--- src/rtl/wb_alu_pkg.sv ---
// Shared types and constants for the Wishbone ALU block.
// Holds opcodes, register map, FSM states and op helpers.
package wb_alu_pkg;

  typedef enum logic [2:0] {
    OP_ADD  = 3'd0,
    OP_SUB  = 3'd1,
    OP_AND  = 3'd2,
    OP_OR   = 3'd3,
    OP_XOR  = 3'd4,
    OP_XNOR = 3'd5,
    OP_MUL  = 3'd6,
    OP_RSV  = 3'd7
  } alu_op_e;

  typedef enum logic [1:0] {
    S_IDLE = 2'd0,
    S_EXEC = 2'd1,
    S_MUL  = 2'd2,
    S_FIN  = 2'd3
  } alu_state_e;

  localparam logic [7:0] OFF_OPA    = 8'h00;
  localparam logic [7:0] OFF_OPB    = 8'h04;
  localparam logic [7:0] OFF_CTRL   = 8'h08;
  localparam logic [7:0] OFF_STATUS = 8'h0C;
  localparam logic [7:0] OFF_RES_LO = 8'h10;
  localparam logic [7:0] OFF_RES_HI = 8'h14;
  localparam logic [7:0] OFF_IRQ_EN = 8'h18;

  localparam int MUL_ITERS = 32;

  // Merge write data into a register byte by byte
  function automatic logic [31:0] bmerge(
    input logic [31:0] old_v,
    input logic [31:0] new_v,
    input logic [3:0]  sel
  );
    logic [31:0] r;
    r = old_v;
    for (int i = 0; i < 4; i++) begin
      if (sel[i]) r[8*i +: 8] = new_v[8*i +: 8];
    end
    return r;
  endfunction

  // Single-cycle ops; {hi, lo}, hi[0] carries carry/borrow
  function automatic logic [63:0] alu_simple(
    input alu_op_e     op,
    input logic [31:0] a,
    input logic [31:0] b
  );
    logic [32:0] s;
    logic [63:0] r;
    s = '0;
    r = '0;
    case (op)
      OP_ADD: begin
        s = {1'b0, a} + {1'b0, b};
        r = {31'b0, s};
      end
      OP_SUB: begin
        s = {1'b0, a} - {1'b0, b};
        r = {31'b0, s};
      end
      OP_AND:  r = {32'b0, a & b};
      OP_OR:   r = {32'b0, a | b};
      OP_XOR:  r = {32'b0, a ^ b};
      OP_XNOR: r = {32'b0, ~(a ^ b)};
      default: r = '0;
    endcase
    return r;
  endfunction

endpackage

--- src/rtl/alu_mul_seq.sv ---
// Sequential shift-add multiplier, unsigned 32x32->64.
// Runs MUL_ITERS cycles after a start pulse.
module alu_mul_seq
  import wb_alu_pkg::*;
(
  input  logic        i_clk,
  input  logic        i_rst_n,
  input  logic        i_start,
  input  logic [31:0] i_a,
  input  logic [31:0] i_b,
  output logic        o_done,
  output logic [63:0] o_prod
);

  logic [63:0] r_acc;
  logic [63:0] r_mcand;
  logic [31:0] r_mplier;
  logic [5:0]  r_cnt;
  logic        r_run;

  // Done is high during the cycle of the last iteration
  assign o_done = r_run & (r_cnt == 6'd1);
  assign o_prod = r_acc;

  // Load operands on start, then one add-shift step per cycle
  always_ff @(posedge i_clk or negedge i_rst_n) begin
    if (!i_rst_n) begin
      r_acc    <= '0;
      r_mcand  <= '0;
      r_mplier <= '0;
      r_cnt    <= '0;
      r_run    <= 1'b0;
    end else if (i_start) begin
      r_acc    <= '0;
      r_mcand  <= {32'b0, i_a};
      r_mplier <= i_b;
      r_cnt    <= 6'(MUL_ITERS);
      r_run    <= 1'b1;
    end else if (r_run) begin
      if (r_mplier[0]) r_acc <= r_acc + r_mcand;
      r_mcand  <= r_mcand << 1;
      r_mplier <= r_mplier >> 1;
      r_cnt    <= r_cnt - 6'd1;
      if (r_cnt == 6'd1) r_run <= 1'b0;
    end
  end

endmodule

--- src/rtl/wb_alu_xor_core.sv ---
// Wishbone slave ALU: operand regs, control FSM,
// sequential multiplier and a level done interrupt.
module wb_alu_xor_core
  import wb_alu_pkg::*;
#(
  parameter logic [31:0] BASE_ADDR = 32'h3000_0000
) (
  input  logic        wb_clk_i,
  input  logic        wb_rst_n,
  input  logic        wbs_stb_i,
  input  logic        wbs_cyc_i,
  input  logic        wbs_we_i,
  input  logic [3:0]  wbs_sel_i,
  input  logic [31:0] wbs_adr_i,
  input  logic [31:0] wbs_dat_i,
  output logic        wbs_ack_o,
  output logic [31:0] wbs_dat_o,
  output logic [2:0]  irq
);

  logic        r_ack;
  logic [31:0] r_dat;
  logic [31:0] r_opa;
  logic [31:0] r_opb;
  logic        r_irq_en;
  logic        r_irq;

  alu_state_e  r_state;
  alu_op_e     r_op;
  logic [31:0] r_a;
  logic [31:0] r_b;
  logic [31:0] r_res_lo;
  logic [31:0] r_res_hi;
  logic        r_done;
  logic        r_err;

  logic        w_dec;
  logic        w_wr;
  logic        w_rd;
  logic [7:0]  w_off;
  logic        w_sel_lo;
  logic        w_start;
  logic        w_go;
  logic        w_mul_go;
  logic        w_stat_wr;
  logic        w_busy;
  logic        w_fin;
  logic        w_mul_done;
  logic [63:0] w_prod;
  logic [63:0] w_simple;
  logic [31:0] w_rdata;

  assign w_dec = wbs_stb_i & wbs_cyc_i & ~r_ack &
                 (wbs_adr_i[31:8] == BASE_ADDR[31:8]);
  assign w_wr     = w_dec & wbs_we_i;
  assign w_rd     = w_dec & ~wbs_we_i;
  assign w_off    = wbs_adr_i[7:0];
  assign w_sel_lo = |wbs_sel_i[1:0];
  assign w_start  = w_wr & w_sel_lo &
                    (w_off == OFF_CTRL) & wbs_dat_i[8];
  assign w_go     = w_start & (r_state == S_IDLE);
  assign w_mul_go = w_go & (wbs_dat_i[2:0] == OP_MUL);
  assign w_stat_wr = w_wr & w_sel_lo & (w_off == OFF_STATUS);
  assign w_busy   = (r_state != S_IDLE);
  assign w_fin    = (r_state == S_FIN);
  assign w_simple = alu_simple(r_op, r_a, r_b);

  assign wbs_ack_o = r_ack;
  assign wbs_dat_o = r_dat;
  assign irq       = {2'b00, r_irq};

  alu_mul_seq u_mul (
    .i_clk   (wb_clk_i),
    .i_rst_n (wb_rst_n),
    .i_start (w_mul_go),
    .i_a     (r_opa),
    .i_b     (r_opb),
    .o_done  (w_mul_done),
    .o_prod  (w_prod)
  );

  // Read data mux; unmapped and write-only offsets read as zero
  always_comb begin
    w_rdata = '0;
    case (w_off)
      OFF_OPA:    w_rdata = r_opa;
      OFF_OPB:    w_rdata = r_opb;
      OFF_STATUS: w_rdata = {29'b0, r_err, r_done, w_busy};
      OFF_RES_LO: w_rdata = r_res_lo;
      OFF_RES_HI: w_rdata = r_res_hi;
      OFF_IRQ_EN: w_rdata = {31'b0, r_irq_en};
      default:    w_rdata = '0;
    endcase
  end

  // Bus side: single-cycle ack, read capture, operand writes
  always_ff @(posedge wb_clk_i or negedge wb_rst_n) begin
    if (!wb_rst_n) begin
      r_ack    <= 1'b0;
      r_dat    <= '0;
      r_opa    <= '0;
      r_opb    <= '0;
      r_irq_en <= 1'b0;
    end else begin
      r_ack <= w_dec;
      r_dat <= w_rd ? w_rdata : 32'h0;
      if (w_wr && w_off == OFF_OPA)
        r_opa <= bmerge(r_opa, wbs_dat_i, wbs_sel_i);
      if (w_wr && w_off == OFF_OPB)
        r_opb <= bmerge(r_opb, wbs_dat_i, wbs_sel_i);
      if (w_wr && w_off == OFF_IRQ_EN && wbs_sel_i[0])
        r_irq_en <= wbs_dat_i[0];
    end
  end

  // Control FSM with result, done and err registers
  always_ff @(posedge wb_clk_i or negedge wb_rst_n) begin
    if (!wb_rst_n) begin
      r_state  <= S_IDLE;
      r_op     <= OP_ADD;
      r_a      <= '0;
      r_b      <= '0;
      r_res_lo <= '0;
      r_res_hi <= '0;
      r_done   <= 1'b0;
      r_err    <= 1'b0;
    end else begin
      // w1c first so a same-cycle set below wins
      if (w_stat_wr && wbs_dat_i[1]) r_done <= 1'b0;
      if (w_stat_wr && wbs_dat_i[2]) r_err  <= 1'b0;
      if (w_start && w_busy) r_err <= 1'b1;
      case (r_state)
        S_IDLE: begin
          if (w_go) begin
            r_op    <= alu_op_e'(wbs_dat_i[2:0]);
            r_a     <= r_opa;
            r_b     <= r_opb;
            r_state <= w_mul_go ? S_MUL : S_EXEC;
          end
        end
        S_EXEC: r_state <= S_FIN;
        S_MUL: begin
          if (w_mul_done) r_state <= S_FIN;
        end
        S_FIN: begin
          if (r_op == OP_MUL) begin
            r_res_lo <= w_prod[31:0];
            r_res_hi <= w_prod[63:32];
          end else begin
            r_res_lo <= w_simple[31:0];
            r_res_hi <= w_simple[63:32];
          end
          if (r_op == OP_RSV) r_err <= 1'b1;
          r_done  <= 1'b1;
          r_state <= S_IDLE;
        end
        default: r_state <= S_IDLE;
      endcase
    end
  end

  // Registered level interrupt
  always_ff @(posedge wb_clk_i or negedge wb_rst_n) begin
    if (!wb_rst_n) r_irq <= 1'b0;
    else           r_irq <= r_done & r_irq_en;
  end

  logic w_unused;
  assign w_unused = w_fin;

endmodule
--- config.mk ---
export PLATFORM = ihp-sg13g2
export DESIGN_NAME = wb_alu_xor_core
export DESIGN_NICKNAME = d
export VERILOG_FILES = /design/src/rtl/wb_alu_pkg.sv /design/src/rtl/alu_mul_seq.sv /design/src/rtl/wb_alu_xor_core.sv
export SDC_FILE = /design/constraint.sdc
export NUM_CORES = 1
export LEC_CHECK = 0
export ABC_AREA = 1
export ABC_CLOCK_PERIOD_IN_PS = 2940
export BUFFER_PORTS_ARGS = -buffer_cell sg13g2_buf_4
export CAP_MARGIN = 20
export CORE_UTILIZATION = 50
export CTS_CLUSTER_SIZE = 4
export DETAILED_ROUTE_END_ITERATION = 7
export PLACE_DENSITY = 0.71
export SLEW_MARGIN = 20
export SYNTH_ARGS = -nofsm -noshare
export SYNTH_HDL_FRONTEND = slang
export SYNTH_SLANG_ARGS = --single-unit
--- constraint.sdc ---
create_clock -name wb_clk_i -period 2.94 [get_ports wb_clk_i]
set_input_delay 0.147 -clock wb_clk_i [delete_from_list [all_inputs] [get_ports wb_clk_i]]
set_output_delay 0.147 -clock wb_clk_i [all_outputs]
set_load 0.01 [all_outputs]
# Word level (Yosys, flattened, before mapping)
# Index checks and enable logic that the tools add are counted.
[word_totals]
reg_bits = 401
input_bits = 73
output_inout_bits = 36
elab_cells = 122
[classes]
addsub = 4
n_eq_ne = 21
mux = 27
n_bitwise = 19
n_reduce_logical = 26
[op_table]
columns = ["operator", "n"]
rows = [
  ["$mux 64", 5],
  ["$pmux 33 s6", 1],
  ["$pmux 32 s6", 1],
  ["$mux 32", 5],
  ["$add 64x64->64", 1],
  ["$add 32x32->33", 1],
  ["$sub 32x32->33", 1],
  ["$and 32x32->32", 1],
  ["$not 32->32", 1],
  ["$or 32x32->32", 1],
  ["$xor 32x32->32", 1],
  ["$eq 24x22->1 const B", 1],
  ["$eq 8x5->1 const B", 3],
  ["$reduce_and 2->1", 11],
  ["$eq 8x4->1 const B", 2],
  ["$eq 3x3->1 const B", 5],
  ["$and 1x1->1", 13],
  ["$mux 6", 2],
  ["$mux 1", 9],
  ["$eq 8x3->1 const B", 1],
  ["$logic_not 8->1", 1],
  ["$pmux 2 s4", 1],
  ["$reduce_bool 2->1", 4],
  ["$logic_and 1x1->1", 7],
  ["13 further kinds", 18],
]

# Longest topological paths before layout
# Gate-level depths: netlist of the first run.
[logic_depth]
ltp_word = 12
mapped_depth = 51
ltp_nobuf = 51

# By module
# A second synthesis of the first run with hierarchy kept.
[unflattened]
cells_unflattened = 3125
area_unflattened_um2 = 42534.0
[modules_own_cells]
columns = ["mod", "instances", "cells_per_inst", "area_per_inst_um2", "seq_area_each_um2"]
rows = [
  ["wb_alu_xor_core", 1, 1720, 24208.1, 11463.4],
  ["alu_mul_seq", 1, 1405, 18325.9, 8181.1],
]

# Least setup slack after synthesis of the first run
# No wires, ideal clock.
[synth_path]
path_type = "register to register"
startpoint = "register r_op[1]"
endpoint = "register r_res_hi[0]"
setup_ns = 0.121
arrival_ns = 3.003
required_time_ns = 2.819
setup_slack_ns = -0.184
stages_incl_launch_ff = 44
path_buffers = 3
period_less_slack_ns = 3.124
cell_sequence = "dfrbpq_1 -> buf_8 -> nor2_2 -> buf_8 -> nand2_2 -> buf_8 -> nand2_2 -> xnor2_1 -> xnor2_1 -> nor2_2 -> nor2b_2 -> nand2_2 -> nand3_1 -> nand2_2 -> nand3_1 -> nand2_2 -> nand3_1 -> nand2_2 -> (+8 left out) -> nand3_1 -> nand2_2 -> nand3_1 -> nand2_2 -> nand3_1 -> nand2_2 -> nand3_1 -> nand2_2 -> nand2_2 -> nand2_2 -> nand2_2 -> nand2_2 -> nand3_1 -> nand2_2 -> nand2_2 -> nand2b_2 -> nand3_1 -> a21oi_2"
[synth_rtl]
columns = ["element", "line", "rtl"]
rows = [
  ["from (decl)", "wb_alu_xor_core.sv:29", "alu_op_e r_op;"],
  ["from (signal assigned)", "wb_alu_xor_core.sv:135", "r_op <= alu_op_e'(wbs_dat_i[2:0]);"],
  ["to (signal assigned)", "wb_alu_xor_core.sv:148", "r_res_hi <= w_prod[63:32];"],
  ["to (signal assigned)", "wb_alu_xor_core.sv:151", "r_res_hi <= w_simple[63:32];"],
  ["to (decl)", "wb_alu_xor_core.sv:33", "logic [31:0] r_res_hi;"],
]

# Worst setup path in the final report of the first run
[layout_path]
startpoint = "register r_op[1]"
endpoint = "register r_res_lo[9]"
[layout_between]
elab_chain_len = 3
word_cells_on_any_way = 9
cone_classes = "eq/ne: 6; mux: 2; reduce/logical: 1"
[layout_lines]
columns = ["element", "line", "rtl"]
rows = [
  ["$eq 3x3->1 (tied with other cells)", "wb_alu_pkg.sv:57", "case (op)"],
  ["$pmux 33 s6", "wb_alu_pkg.sv:57", ""],
  ["$mux 32 (*)", "wb_alu_xor_core.sv:146", "if (r_op == OP_MUL) begin"],
  ["to (signal assigned)", "wb_alu_xor_core.sv:147", "r_res_lo <= w_prod[31:0];"],
  ["to (signal assigned)", "wb_alu_xor_core.sv:150", "r_res_lo <= w_simple[31:0];"],
  ["to (decl)", "wb_alu_xor_core.sv:32", "logic [31:0] r_res_lo;"],
]
# Mark *: on every way between the ends. The rest lies on a longest branch, timed or not.
# A chain may end at the register's enable or synchronous reset.

==> summary.txt, run 1 <==
Run status
  – Status: finished, violations left
  – Violated checks: max-fanout violations, negative setup slack

Route
  – DR iter-0 viols: 2170
  – Drt wl/cell: 29.1 um
  – # DRC: 0
  – Post-DRT Antenna Nets: 0
  – Final wirelength: 119000 um
  – DR pass1 iterations: 5
  – Routed via count: 26393
  – Vias per inst: 6.46

STA
  – Slew HR: 0.600
  – FMAX: 236 MHz
  – Slew Limit Fails: 0
  – Unrepaired setup endpoints after global routing: yes
  – Clock skew: 0.0128 ns
  – Final worst path period need: 4.25 ns
  – Final setup violation count: 34
  – Ratio of final minimum period to clock period: 1.44
  – Worst-margin pin slew: 1.00 ns
  – Setup ws final: -1.31 ns
  – Max-fanout violation count: 2
  – Hold Slack: 0.0838 ns
  – Final TNS setup: -14.01 ns
  – Final hold vios: 0

Synthesis
  – Synth Flop Type: dfrbpq_1
  – Synthesized instance count: 3149
  – Synth top area share: 0.457
  – Top-count cell post-synth: nand2_1
  – Distinct cells, synth: 36
  – Mapped Area: 0.0430 sq mm
  – Synthesis warning total: 1
  – Syn Area/Cell: 13.7 sq um
  – Post-synth top cells: nand2_1 (476), inv_1 (449), o21ai_1 (419)
  – Synth area leader: dfrbpq_1
  – Synth area leaders: dfrbpq_1 (46%), o21ai_1 (8.8%), nand2_1 (8.0%)
  – FF+latch count, synth: 401
  – Seq/Total Area, Yosys: 0.457

Floorplanning
  – Ports: 109
  – # rows: 77
  – Initial Util: 0.504
  – Die height: 328 um
  – Core area: 0.0852 sq mm
  – Well Taps: 0
  – Die area: 0.108 sq mm
  – DIE WIDTH: 328 um

Power and ir drop
  – Internal power: 0.0135 W
  – Clock power frac: 0.542
  – Combinational Power Share: 0.013
  – Leak: 2280 nW
  – PD cells: 286 mW/mm^2
  – Seq pwr share: 0.444
  – Switching share of power: 0.153
  – Maximum vdd drop: 10.4 mV
  – Net switching power: 0.00245 W

Worst setup path
  – Critical Setup Path Class: register to register
  – Buf/Inv on CP: 30
  – Worst setup EP type: register
  – CP max-delay cell: dfrbpq_2
  – CP Max Fanout: 3
  – Critical Path RT: 3.15 ns
  – Critical path's largest stage delay: 0.18 ns
  – Startpoint types: register
  – CP arrival: 4.46 ns
  – Cell mode on critical path: buf_1
  – Worst Reg-to-Reg Cells: 47
  – Top cell family by delay on the critical path: buffers and inverters
  – Critical path depth: 47

CTS
  – Clock-pin slew on the worst setup and hold paths: 0.02 ns
  – Clock latency at the later pin of the worst-skew pair: 0.34 ns
  – Num CTS Buffers: 118
  – CTS Buffer Depth: 3
  – CTS root buf: buf_16
  – CTS tree: built
  – Clk sinks: 401
  – CTS HTree Levels: 4

Layout
  – # nets final: 4145
  – Fin cells: 4085
  – Layout cell share with drive strength beyond 1: 0.122
  – Area Growth Syn to Fin: 30.1%
  – Utilization after layout: 0.656

Hold path
  – Worst Hold Class: primary input to register
  – Hold Crit Depth: 3

Placement
  – Cells after DPL: 3590
  – # port buffers: 106
  – Gpl congestion: 0.502
  – HPWL Detailed: 81300 um

Global route
  – GRT Overall Usage: 0.137
  – Largest net degree at the start of global routing: 17
  – Gr ovfl total: 0
  – First-pass GRT wire length: 174000 um
  – Vias in the first global route: 24501
  – Initial antenna violation count: 1

Flow run
  – Number of max-cap violations: 0
==> power by group through the flow <==
stage	registers (W)	clock network [W]	logic, W
2_1_floorplan	0.00715	0	0.0000220
3_3_place_gp	0.00714	0	0.000175
3_5_place_dp	0.00714	0	0.000180
4_1_cts	0.00710	0.00863	0.000209
5_1_grt	0.00710	0.00889	0.000227
6_report	0.00710	0.00867	0.000212
==> placed cells by master (no fill, tap or decap), types with 12 or more instances in the layout <==
cell | Yosys | final
buf_16 | 0 | 129
dlygate4sd3_1 | 0 | 33
a21o_1 | 62 | 62
nor2_2 | 10 | 16
nand3_1 | 160 | 160
nand2_2 | 88 | 155
nand2_1 | 476 | 409
nand3b_1 | 27 | 27
xnor2_1 | 60 | 60
nand4_1 | 14 | 14
o21ai_1 | 419 | 419
a221oi_1 | 12 | 12
nor4_1 | 14 | 13
and2_1 | 13 | 13
buf_4 | 24 | 108
nor2_1 | 238 | 232
a21oi_2 | 4 | 20
buf_2 | 3 | 34
buf_1 | 144 | 804
nor3_1 | 102 | 102
inv_1 | 449 | 446
nand2b_1 | 47 | 47
a21oi_1 | 185 | 169
dfrbpq_1 | 401 | 394
a22oi_1 | 101 | 101
nor2b_1 | 44 | 43
==> logic make-up after synthesis <==
| family | synth area share |
|---|---|
| AO/OA/AOI/OAI | 0.177 |
| XOR/XNOR | 0.0240 |
| buffers and inverters | 0.0972 |
| flip-flops | 0.457 |
| multiplexers | 0.00211 |
| other | 0.000169 |
| AND/OR/NAND/NOR | 0.243 |
==> cell type report <==
| type | count | area (sq um) |
|---|---|---|
| Clock buffer | 129 | 5850 |
| Timing Repair Buffer | 983 | 8340 |
| Multi-Input combinational cell | 2108 | 19500 |
| Clock inverter | 2 | 12.7 |
| Antenna cell | 2 | 10.9 |
| Fill cell | 4034 | 29300 |
| Inverter | 458 | 2530 |
| Tie cell | 2 | 14.5 |
| Sequential cell | 401 | 19700 |
==> state kept, by name, summed over array words and instances (netlist names), 6 cells and up <==
register        count
u_mul.r_cnt         6
u_mul.r_mplier     32
r_opa              32
u_mul.o_prod       64
u_mul.r_mcand      64
r_res_hi           32
r_res_lo           32
r_opb              32
r_b                32
r_a                32
wbs_dat_o          32
==> metrics by stage <==
step / power (W) / cell area, sq um / setup slack (ns)
floorplan: 0.00717 / 43000 / -0.174
global route: 0.0162 / 55900 / -1.42
global placement: 0.00732 / 46700 / -0.280
finish: 0.0160 / 55900 / -1.31
CTS: 0.0159 / 55300 / -0.415
detailed placement: 0.00732 / 46700 / -0.393
==> tightest hold or removal path: stages <==
cell and delay, ns:
buf_4 0.06, nand2_1 0.09, o21ai_1 0.08
==> routing by layer <==
| metal | up-vias | track usage | wire, um |
|---|---|---|---|
| Metal3 | 1716 | 0.209 | 49300 |
| Metal1 | 12483 | - | - |
| Metal2 | 12144 | 0.338 | 56100 |
| Metal5 | - | 0.000255 | 364 |
| Metal4 | 50 | 0.0157 | 13000 |
==> repair_timing <==
item                                    CTS  global route
hold buffers                             33             0
setup buffers                           283           193
gates resized for setup                  63            70
pin swaps                                21            36
endpoints found under the setup margin   26            50
hold endpoints to repair                 55             0
==> final timing paths <==
kind                                      end                from  slack, ns
max                               r_res_lo[9]             r_op[1]      -1.31
min                                 r_opb[24]        wbs_sel_i[3]       0.08
max reg2reg                       r_res_lo[9]             r_op[1]      -1.31
min reg2reg                u_mul.r_mplier[21]  u_mul.r_mplier[21]       0.30
max in group asynchronous       wbs_dat_o[26]            wb_rst_n       1.87
min in group asynchronous        r_res_hi[22]            wb_rst_n       0.20
(Power assumes the default switching activity.)
==> run 2, diff against run 1 <==
ABC_AREA = default   (was 1)
GPL_TIMING_DRIVEN = 0   (was default)
==> run 2 against run 1 <==
The flow still finishes with violations (max-fanout violations, negative setup slack). Synthesized area is 7.5% higher. Setup slack improved by 0.56 ns. Non-clock buffer count is 62 lower. Critical path depth decreased by 23. Wire length increased by 8.1%. Sequential power is essentially flat. Design area is 3.7% higher. Core utilization fell by 2.4 points. Combinational power down 9.4%. Global-route usage rose by 0.43 points. Synthesized cell count down 1.0%. Critical path type unchanged. Largest cell class is now multi-input gates. Largest power group unchanged. Highest routed layer unchanged.
==> summary.txt, run 2 <==
Placement
  – DP Area: 0.0494 sq mm (+5.9%)
  – Cells after DPL: 3452 (-3.8%)
  – HPWL Detailed: 97000 um (+19%)
  – Gpl congestion: 0.549 (+9.5%)
  – Pre-CTS setup slack: -1.52 ns (-1.13 ns)
  – # port buffers: 101 (-4.7%)

Route
  – DR iter-0 viols: 2084 (-4.0%)
  – Routed wl Metal3: 56700 um (+15%)
  – Max Used Layer: Metal5
  – Routed wl Metal4: 13800 um (+5.6%)
  – DR pass1 iterations: 5 (unchanged)
  – Routed via count: 25464 (-3.5%)
  – Post-DRT Antenna Nets: 0 (unchanged)
  – Metal2 WL: 57400 um (+2.3%)
  – # DRC: 0 (unchanged)
  – Final wirelength: 128000 um (+8.1%)
  – Drt wl/cell: 34.0 um (+17%)
  – Vias per inst: 6.75 (+4.5%)

Synthesis
  – Post-synth top cells: dfrbpq_1 (401), buf_1 (373), nor2_1 (317)
  – Top-count cell post-synth: dfrbpq_1
  – Synthesis warning total: 1 (unchanged)
  – Synthesized instance count: 3116 (-1.0%)
  – Seq/Total Area, Yosys: 0.425 (-0.0319)
  – Synth area leaders: dfrbpq_1 (43%), xnor2_1 (7.1%), buf_1 (5.9%)
  – FF+latch count, synth: 401 (unchanged)
  – Synth top area share: 0.425 (-0.0319)
  – Synth Flop Type: dfrbpq_1
  – Mapped Area: 0.0462 sq mm (+7.5%)
  – Distinct cells, synth: 35 (-2.8%)
  – Syn Area/Cell: 14.8 sq um (+8.7%)
  – Synth area leader: dfrbpq_1

Hold path
  – Hold EP: r_op[2]
  – Hold path start: wbs_dat_i[2]
  – Hold Crit Depth: 2 (-1)
  – Worst Hold Class: primary input to register

Floorplanning
  – DIE WIDTH: 339 um (+3.3%)
  – # rows: 80 (+3.9%)
  – Well Taps: 0 (unchanged)
  – Core area: 0.0917 sq mm (+7.6%)
  – Die area: 0.115 sq mm (+6.7%)
  – Ports: 109 (unchanged)
  – Die height: 339 um (+3.3%)
  – Initial Util: 0.504 (-0.000608)

STA
  – Max-fanout violation count: 1 (-1)
  – Clock skew: 0.0138 ns (+0.000988 ns)
  – Final hold vios: 0 (unchanged)
  – Worst-margin pin slew: 0.395 ns (-0.608 ns)
  – FMAX: 271 MHz (+15%)
  – Final setup violation count: 20 (-41%)
  – Unrepaired setup endpoints after global routing: yes
  – Setup ws final: -0.748 ns (+0.557 ns)
  – Slew Limit Fails: 0 (unchanged)
  – Slew HR: 0.842 (+0.243)
  – Final worst path period need: 3.69 ns (-0.557 ns)
  – Ratio of final minimum period to clock period: 1.25 (-0.190)

CTS
  – CTS tree: built
  – Num CTS Buffers: 118 (unchanged)
  – CTS HTree Levels: 4 (unchanged)
  – CTS root buf: buf_16
  – Clk sinks: 401 (unchanged)
  – CTS Buffer Depth: 3 (unchanged)
  – Clock-pin slew on the worst setup and hold paths: 0.02 ns (about the same)
  – Clock latency at the later pin of the worst-skew pair: 0.35 ns (about the same)

Global route
  – Gr ovfl total: 0 (unchanged)
  – Initial antenna violation count: 0 (-1)
  – GRT Overall Usage: 0.142 (+0.00431)
  – First-pass GRT wire length: 187000 um (+7.4%)
  – Vias in the first global route: 24508 (+0.029%)
  – Largest net degree at the start of global routing: 17 (unchanged)

Layout
  – Design Area, Final: 0.0580 sq mm (+3.7%)
  – # nets final: 3834 (-7.5%)
  – Most common cell after layout, fill and taps aside: buf_1
  – Fin cells: 3773 (-7.6%)
  – Layout cell share with drive strength beyond 1: 0.124 (+0.00208)
  – Area Growth Syn to Fin: 25.6%
  – Commonest non-fill, non-tap cells in the layout: buf_1 (682), dfrbpq_1 (369), nor2_1 (297)

Power and ir drop
  – Leak: 2590 nW (+13%)
  – PD cells: 275 mW/mm^2 (-3.8%)
  – Switching share of power: 0.154 (+0.000364)
  – Maximum vdd drop: 13.9 mV (+33%)
  – Tot Pwr: 0.0159 W (-0.25%)
  – Combinational Power Share: 0.012 (about the same)
  – Clock power frac: 0.545 (+0.003)
  – Net switching power: 0.00245 W (about the same)
  – Seq pwr share: 0.443 (about the same)
  – Internal power: 0.0135 W (-0.29%)

Worst setup path
  – FF-to-FF End: r_res_lo[31]
  – CP Cell Sequence: nor4_2 -> and4_2 -> nand4_1 -> buf_4 -> or4_1 -> a21o_1 -> nand3_1 -> buf_4 -> buf_8 -> nand4_1 -> a221oi_1 -> buf_2 -> nor4_2 -> nor4_1 -> or4_1 -> a21o_2 -> nand4_1 -> and3_2 -> nand2b_2 -> nand3_1 -> a21oi_2 -> xnor2_1 -> a221oi_1 -> o21ai_1
  – CP max-delay cell: and4_2
  – CP startpoint: r_b[3]
  – Critical Path RT: 3.16 ns (about the same)
  – R2r setup slk: -0.75 ns (+0.56 ns)
  – Worst setup EP type: register
  – CP arrival: 3.90 ns (-0.56 ns)
  – Critical path's largest stage delay: 0.25 ns (+0.07 ns)
  – Cell mode on critical path: nand4_1
  – Startpoint types: register
  – Worst r2r src: r_b[3]
  – CP Max Fanout: 5 (+2)
  – Critical Setup Path Class: register to register
  – Worst Reg-to-Reg Cells: 24 (-49%)

Run status
  – Violated checks: max-fanout violations, negative setup slack
  – Status: finished, violations left

Flow run
  – Number of max-cap violations: 0 (unchanged)
==> run 2: layer usage <==
metal,GRT usage,vias up
Metal5,0.000295,-
Metal4,0.0282,61
Metal3,0.226,1552
Metal2,0.324,11794
Metal1,-,12057
==> run 2: cell families after synthesis <==
family	after synthesis	share of synthesized area
AOI/OAI and AO/OA	719	0.159
buffers and inverters	517	0.0795
DFF	401	0.425
xor gates and xnor gates	298	0.0936
and+or+nand+nor	1036	0.186
muxes	144	0.0565
other	1	0.000157
==> run 2: power by group through the flow <==
stage	combinational [W]	clock, W	sequential (W)
2_1_floorplan	0.00000887	0	0.00711
6_report	0.000192	0.00868	0.00707
3_5_place_dp	0.000165	0	0.00711
3_3_place_gp	0.000134	0	0.00716
5_1_grt	0.000205	0.00892	0.00706
4_1_cts	0.000191	0.00867	0.00706
==> run 2: worst max-delay path, delay by kind of cell, from the launching register on <==
| kind | cells | cell delay (ns) |
|---|---|---|
| and+or+nand+nor | 13 | 2.02 |
| AOI/OAI and AO/OA | 6 | 0.73 |
| buffers and inverters | 4 | 0.48 |
| DFF | 1 | 0.20 |
| xor gates and xnor gates | 1 | 0.11 |
==> run 2: timing repair <==
| action | CTS | global route |
|---|---|---|
| endpoints found under the setup margin | 179 | 198 |
| hold buffers | 29 | 0 |
| hold endpoints to repair | 57 | 0 |
| resized for setup | 114 | 160 |
| pin swaps | 82 | 129 |
| setup buffers | 153 | 123 |
==> run 2: worst max path at each step <==
stage,end,slack [ns],depth (start not counted)
3_3_place_gp,r_res_lo[31],-0.86,25
5_1_grt,r_res_lo[31],-0.90,25
2_1_floorplan,r_res_lo[31],-0.23,26
4_1_cts,r_res_lo[30],-0.68,24
3_5_place_dp,r_res_lo[31],-1.52,28
6_report,r_res_lo[31],-0.75,24
==> run 2: layout make-up <==
cell class              instances  area [sq um]
tie cells                       2          14.5
repair buffers                584          5820
fillers                      4488         33700
plain buffers                 337          2610
diodes                          1          5.44
multi-input cells            2197         23400
clock inverters                 2          12.7
clock buffers                 129          5850
inverters                     120           655
flip-flops and latches        401         19700
==> run 2: metrics by stage <==
step | hold slack, ns | setup TNS, ns | util
after floorplan | 0.244 | -0.489 | -
after global placement | 0.275 | -30.65 | 0.520
after detailed placement | 0.277 | -79.22 | 0.539
after CTS | 0.0138 | -5.13 | 0.623
after global routing | 0.0207 | -9.17 | 0.632
final | 0.0763 | -5.64 | 0.633
==> run 3, diff against run 2 <==
ABC_CLOCK_PERIOD_IN_PS = 3480   (was 2940)
PLACE_DENSITY = 0.68   (was 0.71)
clock period = 3.48 ns   (was 2.94 ns; I/O delays follow)
==> run 3 against run 2 <==
Combinational power shrank 15%. Via count shrank 1.7%. Highest routed layer unchanged. Critical endpoint unchanged. Die area is the same. Global-route usage shrank 0.14 points. Register-to-register slack gained 0.54 ns. Final cell count shrank 1.4%. Non-clock buffer count shrank 55. The run still ends with max-fanout violations, negative setup slack unresolved.
==> summary.txt, run 3 (synthesis results as in run 2) <==
Power and ir drop
  – Clock power frac: 0.544 (about the same)
  – Seq pwr share: 0.444 (about the same)
  – Switching share of power: 0.153 (-0.000526)
  – Maximum vdd drop: 3.88 mV (-72%)
  – Internal power: 0.0114 W (-16%)
  – Tot Pwr: 0.0135 W (-16%)
  – Leak: 2620 nW (+1.2%)
  – Combinational Power Share: 0.012 (about the same)
  – Net switching power: 0.00206 W (-16%)
  – PD cells: 236 mW/mm^2 (-14%)

Floorplanning
  – Ports: 109 (unchanged)
  – Well Taps: 0 (unchanged)
  – Initial Util: 0.504 (unchanged)
  – # rows: 80 (unchanged)
  – DIE WIDTH: 339 um (unchanged)
  – Die height: 339 um (unchanged)
  – Die area: 0.115 sq mm (unchanged)
  – Core area: 0.0917 sq mm (unchanged)

CTS
  – Clock-pin slew on the worst setup and hold paths: 0.02 ns (about the same)
  – Num CTS Buffers: 118 (unchanged)
  – Clock latency at the later pin of the worst-skew pair: 0.35 ns (about the same)
  – CTS root buf: buf_16
  – CTS HTree Levels: 4 (unchanged)
  – CTS Buffer Depth: 3 (unchanged)
  – CTS tree: built
  – Clk sinks: 401 (unchanged)

Layout
  – Most common cell after layout, fill and taps aside: buf_1
  – Commonest non-fill, non-tap cells in the layout: buf_1 (674), dfrbpq_1 (394), nor2_1 (312)
  – FILL cells: 4628 (+3.1%)
  – Storage element area: 0.0197 sq mm (-0.23%)
  – Utilization after layout: 0.620 (-0.0123)
  – # nets final: 3779 (-1.4%)
  – Multi-input logic area: 0.0231 sq mm (-0.99%)
  – Layout cell share with drive strength beyond 1: 0.0931 (-0.0307)
  – Area Growth Syn to Fin: 23.1%

Route
  – Vias per inst: 6.73 (-0.26%)
  – Final wirelength: 127000 um (-1.4%)
  – DR pass1 iterations: 6 (+1)
  – DR iter-0 viols: 1834 (-12%)
  – Routed via count: 25040 (-1.7%)
  – Drt wl/cell: 34.0 um (about the same)
  – Post-DRT Antenna Nets: 0 (unchanged)
  – # DRC: 0 (unchanged)

STA
  – Clock skew: 0.0120 ns (-0.00187 ns)
  – FMAX: 271 MHz (-0.11%)
  – Unrepaired setup endpoints after global routing: yes
  – Final setup violation count: 3 (-85%)
  – Final worst path period need: 3.69 ns (+0.00422 ns)
  – Slew HR: 0.796 (-0.0460)
  – Ratio of final minimum period to clock period: 1.06 (-0.193)
  – Hold Slack: 0.102 ns (+0.0254 ns)
  – Worst-margin pin slew: 0.511 ns (+0.115 ns)
  – Setup ws final: -0.213 ns (+0.536 ns)
  – Final hold vios: 0 (unchanged)
  – Max-fanout violation count: 1 (unchanged)
  – Slew Limit Fails: 0 (unchanged)

Worst setup path
  – Worst Reg-to-Reg Cells: 27 (+13%)
  – Critical Setup Path Class: register to register
  – Critical path's largest stage delay: 0.22 ns (-0.03 ns)
  – Worst setup EP type: register
  – Critical path depth: 27 (+13%)
  – Startpoint types: register
  – Buf/Inv on CP: 8 (+4)
  – CP max-delay cell: a221oi_1
  – Critical Path RT: 3.69 ns (+0.53 ns)
  – CP arrival: 3.91 ns (about the same)
  – Cell mode on critical path: buf_2
  – Top cell family by delay on the critical path: compound AO/OA/AOI/OAI gates
  – CP Max Fanout: 8 (+3)

Global route
  – Vias in the first global route: 23885 (-2.5%)
  – Gr ovfl total: 0 (unchanged)
  – Initial antenna violation count: 1 (+1)
  – GRT Overall Usage: 0.140 (-0.00137)
  – First-pass GRT wire length: 185000 um (-1.3%)
  – Largest net degree at the start of global routing: 17 (unchanged)

Placement
  – # port buffers: 101 (unchanged)
  – Gpl congestion: 0.572 (+4.2%)
  – HPWL Detailed: 98800 um (+1.9%)

Hold path
  – Hold Crit Depth: 4 (+2)
  – Worst Hold Class: primary input to register

Flow run
  – Number of max-cap violations: 0 (unchanged)

Run status
  – Status: finished, violations left
  – Violated checks: max-fanout violations, negative setup slack
[run 3: worst min-delay path, cell delays in order]
cell and delay [ns]:
buf_4 0.06, nor4_1 0.03, nand3_1 0.03, nor2_1 0.08
[run 3: power groups by stage]
stage	logic (W)	registers, W	clock network (W)
after floorplan	0.00000755	0.00601	0
after global placement	0.000114	0.00605	0
after detailed placement	0.000142	0.00601	0
after CTS	0.000163	0.00597	0.00732
after global routing	0.000175	0.00597	0.00754
final	0.000163	0.00597	0.00732
[run 3: layout make-up]
type                       instances  share of cell area
buffer                           381              0.0502
clock buffer                     129               0.103
clock inverter                     2            0.000223
sequential                       401               0.345
antenna                            3            0.000287
inverter                         120              0.0115
multi-input combinational       2197               0.407
tie                                2            0.000255
timing repair buffer             485              0.0826
[run 3: path summary, 6_finish.rpt]
kind	from	endpoint	slack (ns)
setup reg to reg	r_op[2]	r_res_lo[31]	-0.21
max in group asynchronous	wb_rst_n	r_opb[14]	1.90
hold reg to reg	r_res_lo[28]	r_res_lo[28]	0.29
min in group asynchronous	wb_rst_n	u_mul.r_mcand[55]	0.40
setup / recovery	r_op[2]	r_res_lo[31]	-0.21
hold / removal	wbs_adr_i[21]	wbs_ack_o	0.10
[run 3: timing repair]
action / CTS / global route
setup buffers: 72 / 63
endpoints found under the setup margin: 20 / 78
pin swaps: 30 / 47
hold buffers: 28 / 1
resized for setup: 52 / 51
endpoints found under the hold margin: 51 / 1
[run 3: stage by stage]
stage | TNS, ns | cell area [sq um] | worst slack, ns | std cells
CTS | -0.189 | 56500 | -0.0818 | 3676
detailed placement | -8.90 | 49400 | -1.11 | 3452
global placement | -1.16 | 47700 | -0.383 | 3218
floorplan | 0 | 46200 | 0.173 | 3117
global route | -1.42 | 56900 | -0.376 | 3717
finish | -0.548 | 56900 | -0.213 | 3720
[run 3: layer usage]
layer	up-vias	wire length, um	global-route usage	part of all wire
Metal5	-	424	0.000414	0.0033
Metal4	47	12000	0.0193	0.095
Metal3	1396	56800	0.227	0.45
Metal2	11636	57400	0.325	0.45
Metal1	11961	-	-	-
